### config.mk
export PLATFORM = ihp-sg13g2
export DESIGN_NAME = mem_access_stage
export DESIGN_NICKNAME = d
export VERILOG_FILES = /design/src/rtl/fewcore_pkg.sv /design/src/rtl/load_align.sv /design/src/rtl/mem_access_stage.sv
export SDC_FILE = /design/constraint.sdc
export NUM_CORES = 1
export LEC_CHECK = 0
export BUFFER_PORTS_ARGS = -buffer_cell sg13g2_buf_2
export CAP_MARGIN = 20
export CORE_MARGIN = 24
export CORE_UTILIZATION = 56
export DETAILED_ROUTE_END_ITERATION = 12
export PLACE_DENSITY_LB_ADDON = 0.25
export RECOVER_POWER = 100
export SYNTH_ARGS = -nofsm -noshare
export SYNTH_HDL_FRONTEND = slang
export SYNTH_SLANG_ARGS = --single-unit
### constraint.sdc
create_clock -name clk -period 7.8 [get_ports clk]
set_input_delay 1.56 -clock clk [delete_from_list [all_inputs] [get_ports clk]]
set_output_delay 1.56 -clock clk [all_outputs]
set_load 0.02 [all_outputs]
### src/rtl/fewcore_pkg.sv
// Shared definitions for the fewcore RV32I pipeline: opcode/funct3 constants,
// the memory-stage state enum and store-lane / alignment helper functions.
package fewcore_pkg;

  localparam int XLEN_C = 32;

  localparam logic [6:0] OP_LOAD  = 7'b0000011;
  localparam logic [6:0] OP_STORE = 7'b0100011;

  localparam logic [2:0] F3_B  = 3'b000;
  localparam logic [2:0] F3_H  = 3'b001;
  localparam logic [2:0] F3_W  = 3'b010;
  localparam logic [2:0] F3_BU = 3'b100;
  localparam logic [2:0] F3_HU = 3'b101;

  typedef enum logic [0:0] {
    IDLE = 1'b0,
    BUSY = 1'b1
  } state_e;

  typedef enum logic [1:0] {
    SZ_BYTE = 2'd0,
    SZ_HALF = 2'd1,
    SZ_WORD = 2'd2
  } size_e;

  typedef struct packed {
    logic [XLEN_C-1:0] wdata;
    logic [3:0]        wstrb;
  } store_lanes_t;

  // Access width from funct3; unsigned variants share the low two bits and
  // every undefined encoding falls back to a full word.
  function automatic size_e access_size(input logic [2:0] f3);
    size_e sz;
    case (f3[1:0])
      2'b00:   sz = SZ_BYTE;
      2'b01:   sz = SZ_HALF;
      default: sz = SZ_WORD;
    endcase
    return sz;
  endfunction

  // Byte enables and replicated write data for a store.
  function automatic store_lanes_t store_lanes(input logic [2:0]        f3,
                                               input logic [1:0]        lsb,
                                               input logic [XLEN_C-1:0] data);
    store_lanes_t l;
    case (access_size(f3))
      SZ_BYTE: begin
        l.wdata = {4{data[7:0]}};
        l.wstrb = 4'b0001 << lsb;
      end
      SZ_HALF: begin
        l.wdata = {2{data[15:0]}};
        l.wstrb = lsb[1] ? 4'b1100 : 4'b0011;
      end
      default: begin
        l.wdata = data;
        l.wstrb = 4'b1111;
      end
    endcase
    return l;
  endfunction

  // True when the byte offset does not match the natural alignment.
  function automatic logic misaligned(input logic [2:0] f3, input logic [1:0] lsb);
    logic m;
    case (access_size(f3))
      SZ_HALF: m = lsb[0];
      SZ_WORD: m = (lsb != 2'b00);
      default: m = 1'b0;
    endcase
    return m;
  endfunction

endpackage

### src/rtl/load_align.sv
// Load-data extraction: selects the addressed byte/half of a memory word and
// sign- or zero-extends it to XLEN. Purely combinational.
module load_align
  import fewcore_pkg::*;
#(
  parameter int XLEN = 32
) (
  input  logic [XLEN-1:0] rdata,
  input  logic [2:0]      funct3,
  input  logic [1:0]      addr_lsb,
  output logic [XLEN-1:0] result
);

  logic [7:0]  byte_s;
  logic [15:0] half_s;

  // Pick the addressed byte and halfword lanes.
  always_comb begin
    case (addr_lsb)
      2'd0:    byte_s = rdata[7:0];
      2'd1:    byte_s = rdata[15:8];
      2'd2:    byte_s = rdata[23:16];
      2'd3:    byte_s = rdata[31:24];
      default: byte_s = rdata[7:0];
    endcase
    if (addr_lsb[1]) begin
      half_s = rdata[31:16];
    end else begin
      half_s = rdata[15:0];
    end
  end

  // Extend the selected lane according to the load flavour.
  always_comb begin
    case (funct3)
      F3_B:    result = {{(XLEN-8){byte_s[7]}}, byte_s};
      F3_BU:   result = {{(XLEN-8){1'b0}}, byte_s};
      F3_H:    result = {{(XLEN-16){half_s[15]}}, half_s};
      F3_HU:   result = {{(XLEN-16){1'b0}}, half_s};
      default: result = rdata;
    endcase
  end

endmodule

### src/rtl/mem_access_stage.sv
// Memory-access stage of the fewcore RV32I pipeline. Pass-through ops write
// back one cycle later; loads/stores run a req/ack transaction on the data
// port while stalling execute. Optional misaligned-access trap is enabled by
// defining MISALIGN_TRAP_EN.
module mem_access_stage
  import fewcore_pkg::*;
#(
  parameter int XLEN     = 32,
  parameter int ADDR_LSB = 2
) (
  input  logic            clk,
  input  logic            reset,
  input  logic            in_valid,
  output logic            in_ready,
  input  logic [11:0]     operation,
  input  logic [XLEN-1:0] exec_out,
  input  logic [4:0]      address_rd,
  input  logic [XLEN-1:0] content_rs2,
  output logic            mem_req,
  output logic            mem_we,
  output logic [XLEN-1:0] mem_addr,
  output logic [XLEN-1:0] mem_wdata,
  output logic [3:0]      mem_wstrb,
  input  logic            mem_ack,
  input  logic [XLEN-1:0] mem_rdata,
  output logic            wb_valid,
  output logic [4:0]      wb_rd,
  output logic [XLEN-1:0] wb_data,
  output logic            mem_fault
);

  state_e state_q, state_d;

  logic [6:0]          opcode_s;
  logic [2:0]          funct3_s;
  logic [ADDR_LSB-1:0] lsb_s;
  logic                is_load_s;
  logic                is_store_s;
  logic                is_mem_s;
  logic                accept_s;
  logic                fault_s;
  logic                issue_s;
  store_lanes_t        lanes_s;
  logic [XLEN-1:0]     load_data_s;
  logic                unused_s;

  logic                mem_req_q, mem_req_d;
  logic                mem_we_q, mem_we_d;
  logic [XLEN-1:0]     mem_addr_q, mem_addr_d;
  logic [XLEN-1:0]     mem_wdata_q, mem_wdata_d;
  logic [3:0]          mem_wstrb_q, mem_wstrb_d;
  logic [4:0]          rd_q, rd_d;
  logic [2:0]          funct3_q, funct3_d;
  logic [ADDR_LSB-1:0] lsb_q, lsb_d;
  logic                wb_valid_q, wb_valid_d;
  logic [4:0]          wb_rd_q, wb_rd_d;
  logic [XLEN-1:0]     wb_data_q, wb_data_d;

  assign opcode_s   = operation[6:0];
  assign funct3_s   = operation[9:7];
  assign lsb_s      = exec_out[ADDR_LSB-1:0];
  assign is_load_s  = (opcode_s == OP_LOAD);
  assign is_store_s = (opcode_s == OP_STORE);
  assign is_mem_s   = is_load_s | is_store_s;
  assign accept_s   = in_valid & (state_q == IDLE);
  assign lanes_s    = store_lanes(funct3_s, lsb_s, content_rs2);
  assign unused_s   = ^operation[11:10];

`ifdef MISALIGN_TRAP_EN
  logic fault_q;

  assign fault_s = misaligned(funct3_s, lsb_s);

  // One-cycle fault pulse for a rejected misaligned load/store.
  always_ff @(posedge clk or posedge reset) begin
    if (reset) begin
      fault_q <= 1'b0;
    end else begin
      fault_q <= accept_s & is_mem_s & fault_s;
    end
  end

  assign mem_fault = fault_q;
`else
  assign fault_s   = 1'b0;
  assign mem_fault = 1'b0;
`endif

  assign issue_s = accept_s & is_mem_s & ~fault_s;

  load_align #(.XLEN(XLEN)) u_load_align (
    .rdata    (mem_rdata),
    .funct3   (funct3_q),
    .addr_lsb (lsb_q),
    .result   (load_data_s)
  );

  // State register.
  always_ff @(posedge clk or posedge reset) begin
    if (reset) begin
      state_q <= IDLE;
    end else begin
      state_q <= state_d;
    end
  end

  // Next-state: enter BUSY on an issued access, leave on acknowledge.
  always_comb begin
    state_d = state_q;
    case (state_q)
      IDLE: begin
        if (issue_s) begin
          state_d = BUSY;
        end else begin
          state_d = IDLE;
        end
      end
      BUSY: begin
        if (mem_ack) begin
          state_d = IDLE;
        end else begin
          state_d = BUSY;
        end
      end
      default: state_d = IDLE;
    endcase
  end

  // Output next-values: memory request capture/hold and writeback bundle.
  always_comb begin
    mem_req_d   = mem_req_q;
    mem_we_d    = mem_we_q;
    mem_addr_d  = mem_addr_q;
    mem_wdata_d = mem_wdata_q;
    mem_wstrb_d = mem_wstrb_q;
    rd_d        = rd_q;
    funct3_d    = funct3_q;
    lsb_d       = lsb_q;
    wb_valid_d  = 1'b0;
    wb_rd_d     = wb_rd_q;
    wb_data_d   = wb_data_q;
    case (state_q)
      IDLE: begin
        if (accept_s && !is_mem_s) begin
          wb_valid_d = 1'b1;
          wb_rd_d    = address_rd;
          wb_data_d  = exec_out;
        end else if (issue_s) begin
          mem_req_d   = 1'b1;
          mem_we_d    = is_store_s;
          mem_addr_d  = {exec_out[XLEN-1:ADDR_LSB], {ADDR_LSB{1'b0}}};
          mem_wdata_d = is_store_s ? lanes_s.wdata : {XLEN{1'b0}};
          mem_wstrb_d = is_store_s ? lanes_s.wstrb : 4'b0000;
          rd_d        = address_rd;
          funct3_d    = funct3_s;
          lsb_d       = lsb_s;
        end else begin
          mem_req_d = 1'b0;
        end
      end
      BUSY: begin
        if (mem_ack) begin
          mem_req_d  = 1'b0;
          wb_valid_d = 1'b1;
          if (mem_we_q) begin
            wb_rd_d   = 5'd0;
            wb_data_d = {XLEN{1'b0}};
          end else begin
            wb_rd_d   = rd_q;
            wb_data_d = load_data_s;
          end
        end else begin
          mem_req_d = 1'b1;
        end
      end
      default: begin
        mem_req_d = 1'b0;
      end
    endcase
  end

  // Registered memory-port and writeback outputs.
  always_ff @(posedge clk or posedge reset) begin
    if (reset) begin
      mem_req_q   <= 1'b0;
      mem_we_q    <= 1'b0;
      mem_addr_q  <= {XLEN{1'b0}};
      mem_wdata_q <= {XLEN{1'b0}};
      mem_wstrb_q <= 4'b0000;
      rd_q        <= 5'd0;
      funct3_q    <= 3'b000;
      lsb_q       <= {ADDR_LSB{1'b0}};
      wb_valid_q  <= 1'b0;
      wb_rd_q     <= 5'd0;
      wb_data_q   <= {XLEN{1'b0}};
    end else begin
      mem_req_q   <= mem_req_d;
      mem_we_q    <= mem_we_d;
      mem_addr_q  <= mem_addr_d;
      mem_wdata_q <= mem_wdata_d;
      mem_wstrb_q <= mem_wstrb_d;
      rd_q        <= rd_d;
      funct3_q    <= funct3_d;
      lsb_q       <= lsb_d;
      wb_valid_q  <= wb_valid_d;
      wb_rd_q     <= wb_rd_d;
      wb_data_q   <= wb_data_d;
    end
  end

  assign in_ready  = (state_q == IDLE);
  assign mem_req   = mem_req_q;
  assign mem_we    = mem_we_q;
  assign mem_addr  = mem_addr_q;
  assign mem_wdata = mem_wdata_q;
  assign mem_wstrb = mem_wstrb_q;
  assign wb_valid  = wb_valid_q;
  assign wb_rd     = wb_rd_q;
  assign wb_data   = wb_data_q;

endmodule
==> results of run 1 <==
==> layer usage <==
layer   up-vias  GRT usage  wire (µm)
Metal1     2798          -          -
Metal2     2557      0.265      15200
Metal3      154      0.165      12800
Metal4        0    0.00221        805
Metal5        -          0          0
==> critical path: stages <==
cell      delay (ns)
buf_2           0.06
nand2b_2        0.10
nor4_1          0.22
nand2_1         0.30
buf_1           0.20
buf_1           0.13
buf_1           0.12
buf_1           0.13
buf_1           0.12
buf_1           0.12
buf_1           0.12
o21ai_1         0.11
==> Yosys cell counts (2+ instances only) <==
| library cell | number |
|---|---|
| dfrbpq_1 | 117 |
| nand2_1 | 93 |
| o21ai_1 | 82 |
| mux2_1 | 66 |
| a22oi_1 | 35 |
| inv_1 | 28 |
| a221oi_1 | 24 |
| a21oi_1 | 23 |
| buf_8 | 15 |
| a21o_1 | 14 |
| buf_1 | 13 |
| nor2b_1 | 11 |
| and2_1 | 10 |
| buf_2 | 10 |
| buf_4 | 9 |
| nor2_1 | 8 |
| buf_16 | 7 |
| nand2b_1 | 6 |
| nand3_1 | 6 |
| or2_1 | 6 |
| mux4_1 | 3 |
| nand2b_2 | 2 |
| nor2_2 | 2 |
==> cell type report <==
cell class              instances  area share
clock buffers                  49       0.106
clock inverters                11     0.00421
inverters                      29      0.0111
multi-input cells             397       0.308
flip-flops and latches        117       0.403
tie cells                       3     0.00153
repair buffers                299       0.167
==> layout by cell type (no fill, tap or decap), types with 2 or more instances in the layout <==
cell type  instances
buf_1            185
dfrbpq_1         117
buf_2            114
nand2_1           94
o21ai_1           82
mux2_1            66
inv_1             40
a22oi_1           35
buf_8             33
a21oi_1           24
a221oi_1          24
buf_16            16
a21o_1            14
nor2b_1           11
and2_1            10
nor2_1             8
nand2b_1           6
or2_1              6
nand3_1            6
mux4_1             3
tielo              3
nand2b_2           2
nor2_2             2
==> stage by stage <==
step                total power, µW  instances   util  instance area [µm²]
global route                   2040        905  0.738                14200
finish                         1980        905  0.738                14200
floorplan                      1050        600      -                11300
CTS                            1990        905  0.750                14500
detailed placement             1140        845  0.669                12900
global placement               1130        845  0.669                12900
==> registers in the layout, summed over array words and instances (netlist names) <==
register	count
rd_q	5
funct3_q	3
mem_req	1
wb_data	32
mem_wdata	32
mem_we	1
lsb_q	2
wb_valid	1
state_q	1
wb_rd	5
mem_addr	30
mem_wstrb	4
==> report_power, final <==
part	total, µW	internal [µW]	switching (µW)
Sequential	912	888	23.3
Combinational	211	86.0	125
Clock	853	611	242
Total	1980	1580	391
==> cells by family (layout without fill, tap and decap cells) <==
logic type,count (synthesis),after routing,synth area share
and+or+nand+nor,149,149,0.107
AOI/OAI and AO/OA,179,179,0.166
muxes,69,69,0.116
other,1,3,0.000643
DFF,117,117,0.508
buffers and inverters,83,388,0.103
==> final timing paths <==
| path | start | end | slack [ns] | depth (start not counted) |
|---|---|---|---|---|
| worst min register to register | mem_wstrb[0] | mem_wstrb[0] | 0.28 | 2 |
| min in group asynchronous | reset | wb_data[5] | 1.55 | 2 |
| worst max register to register | state_q | mem_wdata[4] | 6.00 | 11 |
| worst max-delay path | operation[3] | mem_wdata[4] | 4.73 | 12 |
| max in group asynchronous | reset | wb_data[11] | 5.29 | 6 |
| worst min-delay path | mem_wstrb[0] | mem_wstrb[0] | 0.28 | 2 |
==> run metrics, run 1 <==
Hold WS 0.280 ns; DR iter-0 viols 385; Distinct cells, synth 31; synth top area cells dfrbpq_1 (51%), mux2_1 (11%), o21ai_1 (6.6%); Post-synth top flop dfrbpq_1; all-layer global routing usage 0.105; Rows 36; largest net degree at the start of global routing 17; Max Freq 326 MHz; total CTS buffers 49; core box area 0.0193 mm²; crit end category flip-flop; #FFs+latches synth 117; FILL cells 877; vias in the first global route 5,838; TritonCTS sink count 117; final setup margin 4.73 ns; Detailed Routing Iterations Pass 1 5; Leak Pwr 0.425 µW; NumNets Final 1,013; register area share after synthesis 0.508; Root Buffer buf_8; failing checks fanout limit; Placer Congestion 0.571; RSZ-0062 raised after global routing no; Peak VDD IR 2.06 mV; postcts setup bufs 0; power density cells 139 mW/mm²; status complete, but fails checks; Post-CTS Resized 0; starting density of the core 0.586; DR WL/cell 31.8 µm; cell taking the most area after synthesis dfrbpq_1; CP required 8.02 ns; Post-Syn Area 0.0113 mm²; area of the multi-input gates 0.00438 mm²; H-Tree Depth 5; Setup CP Type input pin to flip-flop; layout cell share with drive strength beyond 1 0.186; slew margin rel. 0.813; Area Growth Syn to Fin 26.0%; first-pass GRT wire length 42,800 µm; max-fanout violation count 1; HP Class flip-flop to flip-flop; IO Count 227; worst-path maximum fanout 8; worst clock skew 0.00551 ns; Place WS 4.54 ns; Worst-Skew Late Latency 0.36 ns; post-synthesis instance total 598; Fin Setup TNS 0 ns; DIE AREA 0.0361 mm²; WL final 28,800 µm; Hold-fix buffers, CTS 0; DRC 0; Fin. Hold Viols 0; Tcrit/Tclk final 0.393; clock transition at the registers of the reported paths 0.02 ns; via count 5,509; total global routing overflow 0; startpoint types input pin; register area 0.00573 mm²; Max Slew Vio Count 0; ANT nets after route 0; Via-to-Cell Ratio 6.09; min Tclk post-route 3.07 ns; HPWL Detailed 23,400 µm; Warnings, synthesis 1; initial antenna violation count 0; Tap Count 0; clk buf depth 3; chip width 190 µm; CTS tree built; Setup Viol. Count Final 0; critical path arrival 3.29 ns; IO Port Bufs 221; Worst-Margin Slew 0.470 ns; MaxCap Viol Count 0; Synth top area share 0.508; diode count 0; Mean Syn Cell Area 18.9 µm²; Die Height 190 µm
Note: power is estimated with default switching activity, not from simulation.
==> inputs of run 2 (changes only) <==
--- a/config.mk
+++ b/config.mk
@@ -8,7 +8,7 @@
 export BUFFER_PORTS_ARGS = -buffer_cell sg13g2_buf_2
 export CAP_MARGIN = 20
 export CORE_MARGIN = 24
-export CORE_UTILIZATION = 56
+export CORE_UTILIZATION = 52
 export DETAILED_ROUTE_END_ITERATION = 12
 export PLACE_DENSITY_LB_ADDON = 0.25
 export RECOVER_POWER = 100
==> constraint.sdc (replaced) <==
create_clock -name clk -period 2.86 [get_ports clk]
set_input_delay 0.572 -clock clk [delete_from_list [all_inputs] [get_ports clk]]
set_output_delay 0.572 -clock clk [all_outputs]
set_load 0.02 [all_outputs]
==> run 2 against run 1 <==
Against the previous run:
- the flow still finishes with violations (fanout limit)
- count of clock-buffer cells in the layout unchanged
- first-iteration DRC count down 14%
- die area increased by 5.7%
- clock power rose to 2.7 times the previous value
- power rose to 2.7 times the previous value
- register-to-register slack got worse by 4.7 ns
- sequential share of layout area is essentially flat
- combinational power grew to 2.7 times the previous value
- highest routed layer is now Metal5
- routed wire length barely moved
- non-clock buffer count stayed put
==> run metrics, run 2 (synthesized netlist as in run 1, its figures left out) <==
CP top delay family buffers and inverters (unchanged); Root Buffer buf_8 (unchanged); HPWL Detailed 23,400 µm (about the same); CTS tree built (unchanged); via count 5,541 (was 5,509); core box area 0.0212 mm² (was 0.0193 mm²); H-Tree Depth 5 (unchanged); final setup margin 1.12 ns (was 4.73 ns); chip width 195 µm (was 190 µm); Die Height 195 µm (was 190 µm); Placed Cells 845 (unchanged); Metal2 wire length 14,600 µm (was 15,200 µm); status complete, but fails checks (unchanged); Detailed Routing Iterations Pass 1 4 (was 5); layout cell share with drive strength beyond 1 0.186 (unchanged); total global routing overflow 0 (unchanged); DR WL/cell 31.7 µm (was 31.8 µm); Rows 38 (was 36); failing checks fanout limit (unchanged); Worst-Margin Slew 0.434 ns (was 0.470 ns); Layout Cells excl Fill 905 (unchanged); Place WS 0.916 ns (was 4.54 ns); CP peak stage delay 0.26 ns (was 0.30 ns); Max Slew Vio Count 0 (unchanged); WL final 28,700 µm (was 28,800 µm); all-layer global routing usage 0.0987 (was 0.105); CP required 3.10 ns (was 8.02 ns); startpoint types input pin (unchanged); vias in the first global route 5,743 (was 5,838); Tcrit/Tclk final 0.609; first-pass GRT wire length 42,200 µm (was 42,800 µm); TritonCTS sink count 117 (unchanged); Hold-fix buffers, CTS 0 (unchanged); FILL cells 1,044 (was 877); CP bufs+invs 4 (was 8); total CTS buffers 49 (unchanged); IO Count 227 (unchanged); largest net degree at the start of global routing 17 (unchanged); clk buf depth 3 (unchanged); Area Growth Syn to Fin 26.1% (was 26.0%); power density cells 378 mW/mm² (was 139 mW/mm²); RSZ-0062 raised after global routing no (unchanged); NumNets Final 1,013 (unchanged); DRC 0 (unchanged); area of the multi-input gates 0.00437 mm² (was 0.00438 mm²); starting density of the core 0.534 (was 0.586); HP Class flip-flop to flip-flop (unchanged); cell mode on critical path buf_1 (unchanged); Tap Count 0 (unchanged); clock transition at the registers of the reported paths 0.02 ns (about the same); DIE AREA 0.0382 mm² (was 0.0361 mm²); max-fanout violation count 1 (unchanged); total power 5380 µW (was 1980 µW); Setup CP Type input pin to flip-flop (unchanged); Max stage delay cell, worst path nor4_1 (was nand2_1); slew margin rel. 0.827 (was 0.813); DR iter-0 viols 333 (was 385); critical path arrival 1.98 ns (was 3.29 ns); most frequent cells in the layout buf_1 (186), dfrbpq_1 (117), buf_2 (113) (was buf_1 (185), dfrbpq_1 (117), buf_2 (114)); worst-path maximum fanout 8 (unchanged); IO Port Bufs 221 (unchanged); Via-to-Cell Ratio 6.12 (was 6.09); Fin. Hold Viols 0 (unchanged); WL Metal3 13,000 µm (was 12,800 µm); Peak VDD IR 5.91 mV (was 2.06 mV); Max Freq 574 MHz; MaxCap Viol Count 0 (unchanged); Hold WS 0.279 ns (was 0.280 ns); most common cell after layout, fill and taps aside buf_1 (unchanged); crit end category flip-flop (unchanged); postcts setup bufs 0 (unchanged); ANT nets after route 0 (unchanged); min Tclk post-route 1.74 ns; worst clock skew 0.0116 ns (was 0.00551 ns); diode count 0 (unchanged); Leak Pwr 0.537 µW (was 0.425 µW); Fin Setup TNS 0 ns (unchanged); Placer Congestion 0.607 (was 0.571); Metal4 Wirelength 1110 µm (was 805 µm); crit-path cells buf_1 > nand2b_1 > nor4_1 > nand2_2 > buf_1 > buf_1 > buf_1 > mux2_1 (was buf_2 > nand2b_2 > nor4_1 > nand2_1 > buf_1 > buf_1 > buf_1 > buf_1 > buf_1 > buf_1 > buf_1 > o21ai_1); register area 0.00573 mm² (unchanged); Worst-Skew Late Latency 0.37 ns (was 0.36 ns); Post-CTS Resized 0 (unchanged); initial antenna violation count 0 (unchanged); Setup Viol. Count Final 0 (unchanged)
## run 2: layer usage
metal,vias up,part of all wire,track usage
Metal1,2812,-,-
Metal2,2572,0.51,0.245
Metal3,155,0.45,0.157
Metal4,2,0.039,0.00207
Metal5,-,0.0016,0
## run 2: final timing paths
path	cells past startpoint	slack, ns	endpoint	start
max	8	1.12	mem_addr[16]	operation[3]
min	2	0.28	wb_rd[0]	wb_rd[0]
max reg2reg	6	1.28	mem_addr[16]	state_q
min reg2reg	2	0.28	wb_rd[0]	wb_rd[0]
max in group asynchronous	5	1.60	mem_addr[27]	reset
min in group asynchronous	3	0.62	rd_q[2]	reset
## run 2: report_power, final
group	internal [µW]	switching, µW
Clock	1670	656
Sequential	2420	64.5
Combinational	234	340
## run 2: worst min-delay path: stages (launching register included)
cell,delay (ns)
dfrbpq_1,0.17
nand2_1,0.04
o21ai_1,0.04
## run 2: layout make-up
cell class | instances | share of cell area
repair buffers | 299 | 0.167
clock inverters | 11 | 0.00421
inverters | 29 | 0.0120
multi-input cells | 397 | 0.307
clock buffers | 49 | 0.106
flip-flops and latches | 117 | 0.403
tie cells | 3 | 0.00153
## run 2: through the flow
step / utilization / instance area, µm²
finish: 0.673 / 14200
global route: 0.673 / 14200
CTS: 0.683 / 14500
detailed placement: 0.609 / 12900
global placement: 0.609 / 12900
floorplan: - / 11300
==> inputs of run 3 (changes only) <==
--- a/config.mk
+++ b/config.mk
@@ -8,7 +8,7 @@
 export BUFFER_PORTS_ARGS = -buffer_cell sg13g2_buf_2
 export CAP_MARGIN = 20
 export CORE_MARGIN = 24
-export CORE_UTILIZATION = 52
+export CORE_UTILIZATION = 47
 export DETAILED_ROUTE_END_ITERATION = 12
 export PLACE_DENSITY_LB_ADDON = 0.25
 export RECOVER_POWER = 100
==> constraint.sdc (replaced) <==
create_clock -name clk -period 1.55 [get_ports clk]
set_input_delay 0.31 -clock clk [delete_from_list [all_inputs] [get_ports clk]]
set_output_delay 0.31 -clock clk [all_outputs]
set_load 0.02 [all_outputs]
==> run 3 against run 2 <==
Against the previous run:
- the run still ends with fanout limit unresolved
- worst hold slack lost 0.14 ns
- global-route usage is 0.55 points lower
- combinational power increased by 86%
- clock power up 86%
- setup slack worse by 1.0 ns
- count of clock-buffer cells in the layout is the same
- non-clock buffer count is 13 higher
- utilization shrank 5.8 points
- critical endpoint is now in_ready
- highest routed layer unchanged
==> run metrics, run 3 (synthesized netlist as in run 1, its figures left out) <==
status complete, but fails checks (unchanged); failing checks fanout limit (unchanged); Max Freq 688 MHz; CTS tree built (unchanged); DR iter-0 viols 304 (was 333); Tap Count 0 (unchanged); FILL cells 1,239 (was 1,044); worst-path maximum fanout 8 (unchanged); Worst-Skew Late Latency 0.37 ns (about the same); layout cell share with drive strength beyond 1 0.185 (was 0.186); Via-to-Cell Ratio 6.04 (was 6.12); total global routing overflow 0 (unchanged); total power 9970 µW (was 5380 µW); Leak Pwr 0.666 µW (was 0.537 µW); most frequent cells in the layout buf_1 (196), dfrbpq_1 (117), buf_2 (115) (was buf_1 (186), dfrbpq_1 (117), buf_2 (113)); MaxCap Viol Count 0 (unchanged); DIE AREA 0.0412 mm² (was 0.0382 mm²); all-layer global routing usage 0.0933 (was 0.0987); Area Growth Syn to Fin 27.1% (was 26.1%); Rows 40 (was 38); max-fanout violation count 1 (unchanged); via count 5,544 (was 5,541); Tcrit/Tclk final 0.937; Max Slew Vio Count 0 (unchanged); CP required 1.24 ns (was 3.10 ns); Die Height 203 µm (was 195 µm); Detailed Routing Iterations Pass 1 4 (unchanged); Fin. Hold Viols 0 (unchanged); slew margin rel. 0.834 (was 0.827); TritonCTS sink count 117 (unchanged); DR WL/cell 32.1 µm (was 31.7 µm); IO Count 227 (unchanged); Setup Viol. Count Final 0 (unchanged); startpoint types flip-flop (was input pin); power density cells 694 mW/mm² (was 378 mW/mm²); diode count 0 (unchanged); Setup CP Type flip-flop to primary output (was input pin to flip-flop); WL final 29,400 µm (was 28,700 µm); register area 0.00573 mm² (unchanged); ANT nets after route 0 (unchanged); HP Class input pin to flip-flop (was flip-flop to flip-flop); Worst-Margin Slew 0.417 ns (was 0.434 ns); critical path arrival 1.14 ns (was 1.98 ns); worst clock skew 0.00860 ns (was 0.0116 ns); starting density of the core 0.483 (was 0.534); Root Buffer buf_8 (unchanged); vias in the first global route 5,859 (was 5,743); clk buf depth 3 (unchanged); H-Tree Depth 5 (unchanged); Peak VDD IR 15.1 mV (was 5.91 mV); area of the multi-input gates 0.00438 mm² (was 0.00437 mm²); Placer Congestion 0.617 (was 0.607); largest net degree at the start of global routing 17 (unchanged); crit end category primary output (was flip-flop); chip width 203 µm (was 195 µm); clock transition at the registers of the reported paths 0.02 ns (about the same); first-pass GRT wire length 43,000 µm (was 42,200 µm); NumNets Final 1,026 (was 1,013); initial antenna violation count 0 (unchanged); Fin Setup TNS 0 ns (unchanged); DRC 0 (unchanged); min Tclk post-route 1.45 ns; total CTS buffers 49 (unchanged); core box area 0.0234 mm² (was 0.0212 mm²); HPWL Detailed 24,000 µm (was 23,400 µm); IO Port Bufs 221 (unchanged); most common cell after layout, fill and taps aside buf_1 (unchanged); RSZ-0062 raised after global routing no (unchanged); postcts setup bufs 0 (unchanged)
## run 3: layout make-up
type                            count  area share
Clock buffer                       49       0.105
Clock inverter                     11     0.00417
Inverter                           29      0.0119
Multi-Input combinational cell    397       0.305
Sequential cell                   117       0.399
Tie cell                            3     0.00152
Timing Repair Buffer              312       0.173
## run 3: path summary, 6_finish.rpt
check                         startpoint       endpoint  slack [ns]  cells after the start
max                              state_q       in_ready         0.1                      4
min                        address_rd[1]        rd_q[1]        0.14                      2
max reg2reg                      state_q     wb_data[7]        0.15                      6
min reg2reg                 mem_wdata[2]   mem_wdata[2]        0.28                      2
max in group asynchronous          reset  mem_wdata[19]        0.75                      4
min in group asynchronous          reset     wb_data[5]        0.39                      3
## run 3: layer usage
layer | vias up | GRT usage | routed length [µm]
Metal5 | - | 0 | 52
Metal1 | 2837 | - | -
Metal3 | 107 | 0.158 | 14000
Metal4 | 5 | 0.000742 | 473
Metal2 | 2595 | 0.220 | 14900
## run 3: critical path, stage by stage, from the launching register on
cell      delay, ns
dfrbpq_1       0.26
inv_8          0.04
buf_1          0.18
buf_2          0.16
buf_1          0.14
## run 3: stage by stage
stage	hold slack [ns]	setup slack, ns	area, µm²	util	cells
CTS	0.115	0.0378	14600	0.625	918
global route	0.106	0.0149	14400	0.614	918
detailed placement	0.276	0.127	13000	0.558	858
floorplan	0.299	0.00642	11300	-	600
global placement	0.272	0.146	13000	0.558	858
finish	0.142	0.0975	14400	0.614	918
## run 3: power by group
group / internal [µW] / switching [µW]
Clock: 3070 / 1230
Combinational: 441 / 630
Sequential: 4470 / 117
Total: 7990 / 1980
## run 3: timing repair
action                                 4_1_cts  5_1_grt
hold buffers                                 0        0
setup endpoints to repair                    0        1
endpoints found under the hold margin        0        0
resized for setup                            0        1
